<file path="src/rtl/nn_pkg.sv">
// Shared fixed-point constants and FSM state type for the sequenced neural-network layer.
package nn_pkg;
  localparam int DATA_W    = 20;
  localparam int FRAC_BITS = 12;
  localparam int ACC_W     = 26;
  localparam int PROD_W    = 2 * DATA_W;

  localparam logic signed [DATA_W-1:0] SAT_MAX = 20'sh7FFFF;
  localparam logic signed [DATA_W-1:0] SAT_MIN = 20'sh80000;

  typedef enum logic [2:0] {
    IDLE  = 3'd0,
    FETCH = 3'd1,
    DRAIN = 3'd2,
    OUT   = 3'd3,
    FIN   = 3'd4
  } state_t;
endpackage

</file>
<file path="src/rtl/nn_mac_sat.sv">
// Combinational multiply/shift/accumulate step with accumulator clamping,
// followed by 20-bit saturation and ReLU of the updated accumulator.
module nn_mac_sat
  import nn_pkg::*;
#(
  parameter int FRAC_W = FRAC_BITS
) (
  input  logic signed [ACC_W-1:0]  acc,
  input  logic signed [DATA_W-1:0] x,
  input  logic signed [DATA_W-1:0] w,
  input  logic                     load_bias,
  output logic signed [ACC_W-1:0]  acc_nxt,
  output logic signed [DATA_W-1:0] act
);
  localparam int SUM_W = PROD_W - FRAC_W + 1;
  localparam logic signed [ACC_W-1:0] ACC_MAX = {1'b0, {(ACC_W-1){1'b1}}};
  localparam logic signed [ACC_W-1:0] ACC_MIN = {1'b1, {(ACC_W-1){1'b0}}};

  logic signed [PROD_W-1:0] prod_s;
  logic signed [PROD_W-1:0] term_s;
  logic signed [SUM_W-1:0]  sum_s;
  logic signed [DATA_W-1:0] sat_s;

  // Accumulate in a wide sum, then clamp so the accumulator never wraps.
  always_comb begin
    prod_s = PROD_W'(x) * PROD_W'(w);
    term_s = prod_s >>> FRAC_W;
    sum_s  = SUM_W'(acc) + SUM_W'(term_s);
    if (load_bias) begin
      acc_nxt = ACC_W'(w);
    end else if (sum_s > SUM_W'(ACC_MAX)) begin
      acc_nxt = ACC_MAX;
    end else if (sum_s < SUM_W'(ACC_MIN)) begin
      acc_nxt = ACC_MIN;
    end else begin
      acc_nxt = ACC_W'(sum_s);
    end
  end

  // Saturate to the 20-bit data range, then apply ReLU.
  always_comb begin
    if (acc_nxt > ACC_W'(SAT_MAX)) begin
      sat_s = SAT_MAX;
    end else if (acc_nxt < ACC_W'(SAT_MIN)) begin
      sat_s = SAT_MIN;
    end else begin
      sat_s = DATA_W'(acc_nxt);
    end
    if (sat_s[DATA_W-1]) begin
      act = '0;
    end else begin
      act = sat_s;
    end
  end
endmodule

</file>
<file path="src/rtl/hidden_layer_seq.sv">
// Hidden layer evaluator: sequences N_NEURON neurons through one shared MAC,
// fetching bias and weights from an external 1-cycle-latency memory.
module hidden_layer_seq
  import nn_pkg::DATA_W, nn_pkg::ACC_W, nn_pkg::state_t,
         nn_pkg::IDLE, nn_pkg::FETCH, nn_pkg::DRAIN, nn_pkg::OUT, nn_pkg::FIN;
#(
  parameter int N_NEURON  = 4,
  parameter int N_IN      = 2,
  parameter int FRAC_BITS = nn_pkg::FRAC_BITS,
  localparam int AW = (N_NEURON * (N_IN + 1) > 1) ? $clog2(N_NEURON * (N_IN + 1)) : 1,
  localparam int IW = (N_NEURON > 1) ? $clog2(N_NEURON) : 1
) (
  input  logic                     clk,
  input  logic                     rst_n,
  input  logic                     start,
  input  logic signed [DATA_W-1:0] C_out,
  input  logic signed [DATA_W-1:0] E_out,
  output logic [AW-1:0]            w_addr,
  input  logic signed [DATA_W-1:0] w_data,
  output logic                     out_valid,
  input  logic                     out_ready,
  output logic [IW-1:0]            out_idx,
  output logic signed [DATA_W-1:0] N_out,
  output logic                     busy,
  output logic                     done
);
  localparam int KW = $clog2(N_IN + 2);

  state_t                   state_r, state_nxt_s;
  logic signed [DATA_W-1:0] x0_r, x1_r, x_sel_s, act_s, n_out_r;
  logic signed [ACC_W-1:0]  acc_r, acc_nxt_s;
  logic [IW-1:0]            j_r, j_nxt_s;
  logic [KW-1:0]            k_r, k_nxt_s, elem_s;
  logic [AW-1:0]            w_addr_r, addr_nxt_s;
  logic                     consume_s, out_valid_r, busy_r, done_r;

  function automatic logic [AW-1:0] addr_of(input logic [IW-1:0] j, input logic [KW-1:0] k);
    return AW'(32'(j) * 32'(N_IN + 1) + 32'(k));
  endfunction

  // Next-state, neuron/element indexing and next memory address.
  always_comb begin
    state_nxt_s = state_r;
    j_nxt_s     = j_r;
    k_nxt_s     = k_r;
    addr_nxt_s  = w_addr_r;
    case (state_r)
      IDLE: begin
        if (start) begin
          state_nxt_s = FETCH;
          j_nxt_s     = '0;
          k_nxt_s     = '0;
          addr_nxt_s  = '0;
        end else begin
          state_nxt_s = IDLE;
        end
      end
      FETCH: begin
        k_nxt_s = k_r + KW'(1);
        if (k_r == KW'(N_IN)) begin
          state_nxt_s = DRAIN;
        end else begin
          state_nxt_s = FETCH;
          addr_nxt_s  = addr_of(j_r, k_r + KW'(1));
        end
      end
      DRAIN: state_nxt_s = OUT;
      OUT: begin
        if (!out_ready) begin
          state_nxt_s = OUT;
        end else if (j_r == IW'(N_NEURON - 1)) begin
          state_nxt_s = FIN;
        end else begin
          state_nxt_s = FETCH;
          j_nxt_s     = j_r + IW'(1);
          k_nxt_s     = '0;
          addr_nxt_s  = addr_of(j_r + IW'(1), KW'(0));
        end
      end
      FIN:     state_nxt_s = IDLE;
      default: state_nxt_s = IDLE;
    endcase
  end

  // Data returned for the previous address: element k-1 (0 = bias).
  always_comb begin
    elem_s = k_r - KW'(1);
    if ((state_r == FETCH && k_r != KW'(0)) || state_r == DRAIN) begin
      consume_s = 1'b1;
    end else begin
      consume_s = 1'b0;
    end
    if (elem_s == KW'(1)) begin
      x_sel_s = x0_r;
    end else begin
      x_sel_s = x1_r;
    end
  end

  nn_mac_sat #(.FRAC_W(FRAC_BITS)) u_mac (
    .acc       (acc_r),
    .x         (x_sel_s),
    .w         (w_data),
    .load_bias (elem_s == KW'(0)),
    .acc_nxt   (acc_nxt_s),
    .act       (act_s)
  );

  // State, datapath and registered outputs.
  always_ff @(posedge clk or negedge rst_n) begin
    if (!rst_n) begin
      state_r     <= IDLE;
      x0_r        <= '0;
      x1_r        <= '0;
      j_r         <= '0;
      k_r         <= '0;
      acc_r       <= '0;
      w_addr_r    <= '0;
      n_out_r     <= '0;
      out_valid_r <= 1'b0;
      busy_r      <= 1'b0;
      done_r      <= 1'b0;
    end else begin
      state_r     <= state_nxt_s;
      j_r         <= j_nxt_s;
      k_r         <= k_nxt_s;
      w_addr_r    <= addr_nxt_s;
      out_valid_r <= (state_nxt_s == OUT);
      busy_r      <= (state_nxt_s != IDLE);
      done_r      <= (state_nxt_s == FIN);
      if (state_r == IDLE && start) begin
        x0_r <= C_out;
        x1_r <= E_out;
      end
      if (consume_s) begin
        acc_r <= acc_nxt_s;
      end
      if (state_r == DRAIN) begin
        n_out_r <= act_s;
      end
    end
  end

  assign w_addr    = w_addr_r;
  assign out_valid = out_valid_r;
  assign out_idx   = j_r;
  assign N_out     = n_out_r;
  assign busy      = busy_r;
  assign done      = done_r;
endmodule

</file>
<file path="config.mk">
export PLATFORM = asap7
export DESIGN_NAME = hidden_layer_seq
export DESIGN_NICKNAME = d
export VERILOG_FILES = /design/src/rtl/nn_pkg.sv /design/src/rtl/nn_mac_sat.sv /design/src/rtl/hidden_layer_seq.sv
export SDC_FILE = /design/constraint.sdc
export NUM_CORES = 1
export LEC_CHECK = 0
export ABC_AREA = 1
export BUFFER_PORTS_ARGS = -buffer_cell BUFx2_ASAP7_75t_R
export CAP_MARGIN = 20
export CORE_ASPECT_RATIO = 0.9
export CORE_MARGIN = 1
export CORE_UTILIZATION = 50
export CORNER = TC
export DETAILED_ROUTE_END_ITERATION = 7
export GPL_TIMING_DRIVEN = 0
export MAX_ROUTING_LAYER = M5
export PLACE_DENSITY = 0.76
export REMOVE_ABC_BUFFERS = 1
export SLEW_MARGIN = 40
export SYNTH_ARGS = -nofsm -noshare
export SYNTH_HDL_FRONTEND = slang
export SYNTH_SLANG_ARGS = --single-unit
</file>
<file path="constraint.sdc">
# times in ps, capacitances in fF
create_clock -name clk -period 2770 [get_ports clk]
set_clock_uncertainty 20 [all_clocks]
set_input_delay 138.5 -clock clk [delete_from_list [all_inputs] [get_ports clk]]
set_output_delay 138.5 -clock clk [all_outputs]
set_load 2 [all_outputs]
</file>
==> After elaboration in Yosys (flattened, before gate mapping) <==
Index checks and enable logic that the tools add are counted.
{ "word_totals": {"ff_bits": 100, "out_inout_bits": 29, "elab_cells": 72} }
{ "classes": {"add_sub_neg": 5, "mul": 3, "magnitude_cmp": 4, "n_eq_ne": 12, "n_mux": 25, "reduce_logical": 12} }
{ "op_table": {"columns": ["cell", "n"], "rows": [
  ["2-to-1 mux 26 bit", 3],
  ["2-to-1 mux 20 bit", 3],
  ["multiplier 20 x 20 -> 40 bit", 1],
  ["adder 26 x 28 -> 29 bit", 1],
  ["greater-than comparator 29 x 26 -> 1 bit (second input constant)", 1],
  ["less-than comparator 29 x 26 -> 1 bit (second input constant)", 1],
  ["greater-than comparator 26 x 20 -> 1 bit (second input constant)", 1],
  ["less-than comparator 26 x 20 -> 1 bit (second input constant)", 1],
  ["2-to-1 mux 19 bit", 1],
  ["2-to-1 mux 4 bit", 4],
  ["2-to-1 mux 2 bit", 6],
  ["one-hot mux 3 bit (4 select lines)", 1],
  ["one-hot mux 4 bit (3 select lines)", 1],
  ["equality test 3 x 2 -> 1 bit (second input constant)", 3],
  ["multiplier 2 x 2 -> 4 bit (second input constant)", 2],
  ["!= test 2 bit (second input constant)", 4],
  ["AND reduction 4 bit", 2],
  ["2-to-1 mux 3 bit", 2],
  ["one-hot mux 2 bit (3 select lines)", 1],
  ["nonzero test 3 bit", 2],
  ["AND reduction 5 bit", 1],
  ["adder 2 x 1 -> 2 bit (second input constant)", 2],
  ["adder 4 x 2 -> 4 bit", 1],
  ["equality test 2 bit (second input constant)", 2],
  ["11 further kinds", 14]
]} }

==> Logic depth before layout (Yosys ltp) <==
Gate-level depths: netlist (run 1).
{ "logic_depth": {"depth_word": 13, "mapped_depth": 53, "mapped_depth_nobuf": 47} }

==> Cells and area by module <==
A second synthesis (run 1) with hierarchy kept.
{ "hier_totals": {"cells_unflattened": 3293, "area_unflattened_um2": 350.357} }
{ "modules_own_cells": {"columns": ["module", "n_inst", "cells_each", "area_each_um2"], "rows": [
  ["nn_mac_sat", 1, 2814, 279.936],
  ["hidden_layer_seq", 1, 479, 70.421]
]} }

==> Worst setup path after synthesis (run 1) <==
No wires, ideal clock.
{ "synth_timing": {"path_type": "reg2reg", "startpoint": "reg k_r[0]", "endpoint": "reg n_out_r[10] (netlist: N_out[10])", "arrival_time_ps": 1391.3, "t_required_ps": 2726.0, "path_slack_ps": 1334.7, "stages_incl_launch_ff": 52, "period_less_slack_ps": 1435.3, "cell_sequence": "DFFASRHQNx1 > INVx5 > NOR2x2 > BUFx2 > NOR2x1 > INVx1 > OA21x2 > BUFx2 > INVx1 > NAND2x1 > FAx1 > FAx1 > INVx1 > FAx1 > INVx1 > FAx1 > INVx1 > XOR2x2 > [... 16 more ...] > OAI21x1 > INVx1 > NOR2x1 > NOR2x1 > OA21x2 > NOR2x1 > NOR2x1 > OAI21x1 > AOI21x1 > OAI21x1 > NOR2x2 > NOR2x2 > NOR2x1 > NAND3x1 > AOI21x1 > BUFx6f > BUFx12f > AOI21x1"} }
{ "synth_between": {"elab_chain_len": 13, "elab_cells_between_ends": 16, "cone_classes": "add/sub (2); mul (1); order compare (4); eq/ne (1); mux (7); reduce/logical (1)"} }
{ "synth_lines": {"columns": ["element", "line", "source"], "rows": [
  ["start: declaration", "hidden_layer_seq.sv:33", "logic [KW-1:0] k_r, k_nxt_s, elem_s;"],
  ["start signal: assignment", "hidden_layer_seq.sv:126", "k_r <= k_nxt_s;"],
  ["subtractor 2 x 1 -> 2 bit *", "hidden_layer_seq.sv:87", "elem_s = k_r - KW'(1);"],
  ["equality test 2 x 1 -> 1 bit", "hidden_layer_seq.sv:93", "if (elem_s == KW'(1)) begin"],
  ["2-to-1 mux 20 bit", "hidden_layer_seq.sv:93", null],
  ["multiplier 20 x 20 -> 40 bit", "nn_mac_sat.sv:26", "prod_s = PROD_W'(x) * PROD_W'(w);"],
  ["adder 26 x 28 -> 29 bit", "nn_mac_sat.sv:28", "sum_s = SUM_W'(acc) + SUM_W'(term_s);"],
  ["less-than comparator 29 x 26 -> 1 bit", "nn_mac_sat.sv:33", "end else if (sum_s < SUM_W'(ACC_MIN)) begin"],
  ["2-to-1 mux 26 bit", "nn_mac_sat.sv:33", null],
  ["2-to-1 mux 26 bit", "nn_mac_sat.sv:31", "end else if (sum_s > SUM_W'(ACC_MAX)) begin"],
  ["2-to-1 mux 26 bit *", "nn_mac_sat.sv:29", "if (load_bias) begin"],
  ["less-than comparator 26 x 20 -> 1 bit", "nn_mac_sat.sv:44", "end else if (acc_nxt < ACC_W'(SAT_MIN)) begin"],
  ["2-to-1 mux 20 bit", "nn_mac_sat.sv:44", null],
  ["2-to-1 mux 20 bit *", "nn_mac_sat.sv:42", "if (acc_nxt > ACC_W'(SAT_MAX)) begin"],
  ["2-to-1 mux 19 bit *", "nn_mac_sat.sv:49", "if (sat_s[DATA_W-1]) begin"],
  ["end signal: assignment", "hidden_layer_seq.sv:139", "n_out_r <= act_s;"],
  ["end: declaration", "hidden_layer_seq.sv:30", "logic signed [DATA_W-1:0] x0_r, x1_r, x_sel_s, act_s, n_out_r;"]
]} }
Mark *: on every way between the ends. The rest lies on a longest branch, timed or not.
A chain may end at the register's enable or synchronous reset.

==> Worst setup path in the final report (run 1) <==
{ "layout_timing": {"startpoint": "reg k_r[0]", "endpoint": "reg n_out_r[8] (netlist: N_out[8])"} }
The elaborated chain is that of the path after synthesis.

==> results of run 1 <==
cells in the final DEF, fill, tap and decap left out, drive strengths merged, types with 105 or more instances in the layout:
cell / instances
OAI21: 105
FA: 387
INV: 887
AOI21: 144
AND2: 152
NAND2: 194
AO21: 170
BUF: 135
XOR2: 179
NOR2: 537
state kept, by name, indices dropped and copies added (netlist names):
signal,count
busy,1
acc_r,26
x0_r,20
done,1
N_out,19
w_addr,4
k_r,2
out_valid,1
out_idx,2
x1_r,20
state_r,2
layer usage:
metal | routed length (µm) | vias to the layer above | GRT usage (%)
M7 | 0 | - | -
M3 | 3465 | 1664 | 22.06
M6 | 0 | 0 | -
M2 | 2530 | 13450 | 28.61
M1 | - | 8554 | -
M5 | 123 | 0 | 1.304
M4 | 998 | 123 | 2.876
metrics by stage:
stage | cells | hold slack [ps]
6_report | 3524 | 48.94
5_1_grt | 3524 | 52.10
4_1_cts | 3517 | 48.79
3_5_place_dp | 3501 | 49.21
3_3_place_gp | 3474 | 48.75
2_1_floorplan | 3155 | 40.56
layout make-up:
type                       count  area share [%]
sequential                    98           10.34
clock buffer                  10          0.4868
clock inverter                 6          0.2555
timing repair buffer         125           3.399
inverter                     882           10.85
multi-input combinational   2076           71.61
tap                          228           1.850
tie                           99           1.205
worst paths after layout:
path / to / slack [ps]
worst max-delay path: N_out[8] / 937
worst min-delay path: acc_r[22] / 49
worst max register to register: N_out[8] / 937
worst min register to register: acc_r[22] / 49
max in group asynchronous: x0_r[10] / 2576
min in group asynchronous: N_out[3] / 58
kinds of logic after synthesis:
group	count (synthesis)	share of synthesized area [%]
AOI/OAI and AO/OA	491	15.42
buffers and inverters	993	13.93
other	2	0.02555
xor gates and xnor gates	207	9.702
adders and majority gates	394	23.34
and+or+nand+nor	984	26.72
DFF	98	10.85
==> results_dict.tcl, run 1 <==
set metrics [dict create \
    yosys.area.top_type "FAx1" \
    worstPathArrival_ps 1855 \
    hold_violations 0 \
    synthArstFlopShare_pct 100.0 \
    port_buffers 91 \
    rr_startpoint "k_r[0]" \
    design.core.area_um2 676.7 \
    ios 93 \
    slew_headroom_pct 41.00 \
    n_fill_cell 3565 \
    worst_slew_pin_slew_ps 188.8 \
    cp_num_buf_inv 15 \
    synth-seq-area-share_pct 10.85 \
    placed_cell_area_um2 355.8 \
    yosysMostFrequentCell "INVx1" \
    min_from "acc_r[22]" \
    die_w_um 29.58 \
    rows 91 \
    cp_slowest_cell "DFFASRHQNx1" \
    cts_setup_buffers 0 \
    hpwl_mm 6.059 \
    track_usage_pct 14.61 \
    worstPathMaxFanout 21 \
    synth_top_area_share_pct 23.08 \
    crit_family "buffers and inverters" \
    ff_latch_area_um2 37.15 \
    cts_sinks 98 \
    initial_core_util_pct 50.59 \
    holdCritPathClass "reg2reg" \
    timing_worst_setup_path_type "reg2reg" \
    place.gp.congestion 0.6726 \
    grt_max_degree 40 \
    netlist_instances 3169 \
    period_needed_ps 1833 \
    syn_area_um2 342.3 \
    status "completed" \
    slowest_delay_ps 126 \
    fin_area_um2 359.4 \
    synth_seq_cells 98 \
    num_antenna_cells 0 \
    cap_violations 0 \
    first_global_vias 22320 \
    worstRegToRegCells 49 \
    syn-mean-instance-area_um2 0.1080 \
    wire_per_inst_um 2.020 \
    setup_viol 0 \
    vias_per_cell 6.750 \
    path_depth 49 \
    finalWirelength_mm 7.117 \
    synth.distinct_cells 41 \
    cts.path.max_buffers 2 \
    post-place-ws_ps 860.0 \
    syn_to_final_growth_pct 5.000 \
    nNetsFinal 3742 \
    antenna_left 0 \
    layout_setup_ws_ps 937.1 \
    remaining_drc_errors 0 \
    synth_area_leaders "FAx1 (23%), NOR2x1 (14%), INVx1 (11%)" \
    cp_data_required_time_ps 2792 \
    slew_violations 0 \
    max_freq_ghz 0.5456 \
    drive_above_1_share_pct 17.57 \
    cts_buffers 9 \
    vias 23790 \
    start_kind "register" \
    post_cts_resized 0 \
    startpoint "k_r[0]" \
    hold_buffers 0 \
    cts_max_level 3 \
    clockRootBuffer "BUFx8" \
    tritoncts "built" \
    holdPathStages 1 \
    clk_latency_ps 63 \
    fin_crit_sh_pct 66.17 \
    worst_setup_path_end_kind "register" \
    path_clk_slew_ps 23 \
    finalSetupTns_ps 0 \
    grt_pass1_wl_mm 11.48 \
    dr.first_iter.drc_count 501 \
    synthTopCellsByCount "INVx1 (871), NOR2x1 (530), FAx1 (387)" \
    rsz0062_at_grt "false" \
    ys_warn_count 1 \
    dr.pass1.iters 4 \
    grt_overflow 0 \
    crit_path_frequent_cell "INVx1" \
    multiInputGateArea_um2 257.4 \
    synth_ff_type "DFFASRHQNx1" \
    dieArea_um2 793.5 \
    dieHeight_um 26.82 \
    final_util_pct 53.12 \
]
Power of run 1 is left out: the tool's default activity adds up to more than one toggle a clock period on the data nets, which glitch-free logic cannot reach.
==> run 2, diff against run 1 <==
- PLACE_DENSITY: 0.76 -> 0.78
- clock period: 2770 -> 1503 ps (I/O delays scaled with it)
==> run 2 against run 1 <==
Net effect:
- count of clock-buffer cells in the layout down 1
- first-iteration DRC count down 0.20%
- highest routed layer unchanged
- critical endpoint is now N_out[0]
- cell count up 3.5%
- largest cell class unchanged
- critical path type unchanged
- cell area up 4.0%
==> results_dict.tcl, run 2 (synthesis gave the netlist of run 1 again) <==
set metrics [dict create \
    start_kind "register" \
    final_common_cell "INVx1" \
    holdCritPathClass "in2async" \
    track_usage_pct 15.35 \
    cts_buffers 9 \
    worstRegToRegCells 52 \
    final_util_pct 55.22 \
    hold_violations 0 \
    worstPathArrival_ps 1480 \
    rrSetupSlack_ps 44 \
    finalSetupTns_ps 0 \
    multiInputGateArea_um2 258.3 \
    rows 91 \
    dr.pass1.iters 4 \
    first_global_vias 23070 \
    drive_above_1_share_pct 21.43 \
    slew_violations 0 \
    remaining_drc_errors 0 \
    grt_overflow 0 \
    vias 24770 \
    mostFrequentLayoutCells "INVx1 (841), NOR2x1 (524), FAx1 (387)" \
    crit_family "buffers and inverters" \
    cp_data_required_time_ps 1524 \
    syn_to_final_growth_pct 9.153 \
    max_freq_ghz 0.6855 \
    clockRootBuffer "BUFx8" \
    path_clk_slew_ps 22 \
    grt_max_degree 41 \
    dieArea_um2 793.5 \
    grt_pass1_wl_mm 11.96 \
    antenna_left 0 \
    rr_startpoint "k_r[1]" \
    cap_violations 0 \
    ios 93 \
    slowest_delay_ps 63 \
    hpwl_mm 6.108 \
    timing_worst_setup_path_type "reg2reg" \
    place.gp.congestion 0.6836 \
    worst_slew_pin_slew_ps 181.3 \
    design.core.area_um2 676.7 \
    largest_register_ffs 26 \
    cp_slowest_cell "DFFASRHQNx1" \
    startpoint "k_r[1]" \
    n_fill_cell 3443 \
    fin_crit_sh_pct 97.06 \
    cts_sinks 98 \
    wire_per_inst_um 2.066 \
    tritoncts "built" \
    dr.first_iter.drc_count 500 \
    status "completed" \
    top_register "acc_r" \
    layout_setup_ws_ps 44.13 \
    clk_latency_ps 62 \
    period_needed_ps 1459 \
    vias_per_cell 6.787 \
    finalWirelength_mm 7.538 \
    nNetsFinal 3867 \
    dieHeight_um 26.82 \
    cts_max_level 3 \
    worst_setup_path_end_kind "register" \
    port_buffers 91 \
    slew_headroom_pct 43.33 \
    cp_num_buf_inv 18 \
    top_regs "acc_r (26), x0_r (20), x1_r (20)" \
    num_antenna_cells 0 \
    setup_viol 0 \
    cts.path.max_buffers 2 \
    die_w_um 29.58 \
    fin_hold_ws_ps 8.069 \
    worstPathMaxFanout 8 \
    ff_latch_area_um2 37.15 \
    initial_core_util_pct 50.59 \
    post-place-ws_ps -395.8 \
    r2r_end "N_out[0]" \
]
==> run 2: worst max-delay path by stage <==
stage | end | cells after the start | slack (ps)
2_1_floorplan | N_out[0] | 44 | -173
3_3_place_gp | N_out[1] | 44 | -426
3_5_place_dp | N_out[1] | 47 | -396
4_1_cts | N_out[0] | 51 | 7
5_1_grt | N_out[8] | 49 | -6
6_report | N_out[0] | 52 | 44
==> run 2: metrics by stage <==
stage / cell area, µm² / std cells
after floorplan: 337.7 / 3155
after detailed placement: 356.6 / 3504
after global placement: 351.0 / 3474
after global routing: 373.7 / 3649
final: 373.7 / 3649
after CTS: 366.3 / 3589
==> run 2: area by class of cell <==
cell class	instances	share of cell area, %
clock buffer	9	0.4214
clock inverter	7	0.3668
inverter	882	10.52
multi-input combinational	2078	69.14
sequential	98	9.942
tap	228	1.779
tie	99	1.159
timing repair buffer	248	6.668
==> run 2: repair_timing <==
item	4_1_cts	5_1_grt
endpoints found under the setup margin	45	37
gates resized for setup	14	55
hold buffers	1	0
cloned	2	0
setup buffers	66	59
pin swaps	44	105
hold endpoints to repair	20	0
==> run 2: layer usage <==
layer | wire length (µm) | global-route usage, % | up-vias
M6 | 0 | - | 0
M3 | 3699 | 23.46 | 1918
M5 | 162 | 1.695 | 0
M2 | 2489 | 28.52 | 13910
M1 | - | - | 8803
M7 | 0 | - | -
M4 | 1187 | 3.937 | 136
==> run 2: worst register-to-register path, delay by kind of cell, from the launching register on <==
kind / cells / stage delay [ps]
AO/OA/AOI/OAI: 15 / 344
XOR/XNOR: 3 / 127
adder cells (fa/ha/maj): 7 / 333
buffers and inverters: 18 / 397
flip-flops: 1 / 63
AND/OR/NAND/NOR: 9 / 155
Power of run 2 is left out for the same reason.
==> run 3, diff against run 2 <==
- PLACE_DENSITY: 0.78 -> 0.77
- SLEW_MARGIN: 40 -> not set
==> run 3 against run 2 <==
Net effect:
- setup slack lost 7.4 ps
- hold slack improved by 2.3 ps
- critical path depth decreased by 3
- die area unchanged
- critical endpoint is now N_out[9]
- largest cell class unchanged
==> results_dict.tcl, run 3 (synthesis gave the netlist of run 1 again) <==
set metrics [dict create \
    period_needed_ps 1466 \
    grt_pass1_wl_mm 11.81 \
    vias 24770 \
    clk_latency_ps 64 \
    cts.path.max_buffers 2 \
    grt_max_degree 40 \
    crit_path_frequent_cell "INVx1" \
    tritoncts "built" \
    status "completed" \
    grt_overflow 0 \
    dieHeight_um 26.82 \
    cp_data_required_time_ps 1525 \
    die_w_um 29.58 \
    port_buffers 91 \
    cp_slowest_cell "DFFASRHQNx1" \
    rows 91 \
    clockRootBuffer "BUFx8" \
    final_common_cell "INVx1" \
    start_kind "register" \
    worstRegToRegCells 49 \
    vias_per_cell 6.776 \
    ios 93 \
    slew_violations 0 \
    syn_to_final_growth_pct 8.838 \
    path_clk_slew_ps 23 \
    max_freq_ghz 0.6820 \
    top_regs "acc_r (26), x0_r (20), x1_r (20)" \
    slowest_delay_ps 77 \
    initial_core_util_pct 50.59 \
    remaining_drc_errors 0 \
    worst_slew_pin_slew_ps 290.2 \
    finalWirelength_mm 7.482 \
    hold-path-endpoint "x0_r[18]" \
    track_usage_pct 15.13 \
    antenna_left 0 \
    drive_above_1_share_pct 21.04 \
    holdPathStages 2 \
    r2r_end "N_out[9]" \
    hold_violations 0 \
    worstPathMaxFanout 15 \
    largest_register_ffs 26 \
    setup_viol 0 \
    cts_sinks 98 \
    dr.first_iter.drc_count 646 \
    cts_buffers 9 \
    cap_violations 0 \
    wire_per_inst_um 2.047 \
    worst_setup_path_end_kind "register" \
    rr_startpoint "k_r[0]" \
    worstPathArrival_ps 1488 \
    top_register "acc_r" \
    rrSetupSlack_ps 37 \
    hpwl_mm 6.006 \
    nNetsFinal 3873 \
    fin_crit_sh_pct 97.56 \
    slew_headroom_pct 9.307 \
    min_from "C_out[18]" \
    cts_max_level 3 \
    post-place-ws_ps -437.8 \
    holdCritPathClass "in2reg" \
    num_antenna_cells 0 \
    design.core.area_um2 676.7 \
    dieArea_um2 793.5 \
    layout_setup_ws_ps 36.72 \
    dr.pass1.iters 4 \
    first_global_vias 22750 \
    mostFrequentLayoutCells "INVx1 (857), NOR2x1 (523), FAx1 (387)" \
    timing_worst_setup_path_type "reg2reg" \
    place.gp.congestion 0.6751 \
]
[run 3: worst max path at each step]
stage,startpoint,end,slack [ps],cells past startpoint
final,k_r[0],N_out[9],37,49
after global routing,k_r[0],N_out[4],-10,48
after CTS,k_r[0],N_out[4],2,48
after detailed placement,k_r[0],N_out[0],-438,44
after global placement,k_r[0],N_out[0],-424,44
after floorplan,k_r[0],N_out[0],-173,44
[run 3: area by class of cell]
cell class | instances | area, µm²
clock buffer | 10 | 1.750
fill | 3491 | 304.1
tap | 228 | 6.648
multi-input combinational | 2078 | 258.4
timing repair buffer | 254 | 23.95
inverter | 882 | 39.09
sequential | 98 | 37.15
tie | 99 | 4.330
clock inverter | 6 | 1.268
[run 3: worst max-delay path, delay by kind of cell (launching register included)]
family	cells	cell delay, ps
buffers and inverters	16	360
adders and majority gates	7	356
AOI/OAI and AO/OA	11	244
and+or+nand+nor	12	231
xor gates and xnor gates	3	135
DFF	1	77
[run 3: per-layer routing]
layer	global-route usage [%]	wire length, µm
M4	3.883	1176
M2	28.73	2506
M5	1.429	128
M3	22.81	3670
M6	-	0
M7	-	0
[run 3: metrics by stage]
stage          instances  cell area, µm²  hold WS (ps)  TNS (ps)  utilization, %
2_1_floorplan       3155           337.7         33.99     -4485               -
3_3_place_gp        3474           351.0         48.84    -15126           51.87
3_5_place_dp        3480           352.9         48.89    -15420           52.15
4_1_cts             3561           362.8         7.936         0           53.61
5_1_grt             3655           372.6         8.203    -111.4           55.06
6_report            3655           372.6         10.40         0           55.06
[run 3: timing repair]
item,in CTS,in global routing
pin swaps,32,67
endpoints found under the hold margin,1,0
gates cloned,2,2
setup buffers,62,92
endpoints found under the setup margin,45,38
gates resized for setup,16,35
hold buffers,1,0
Power of run 3 is left out for the same reason.
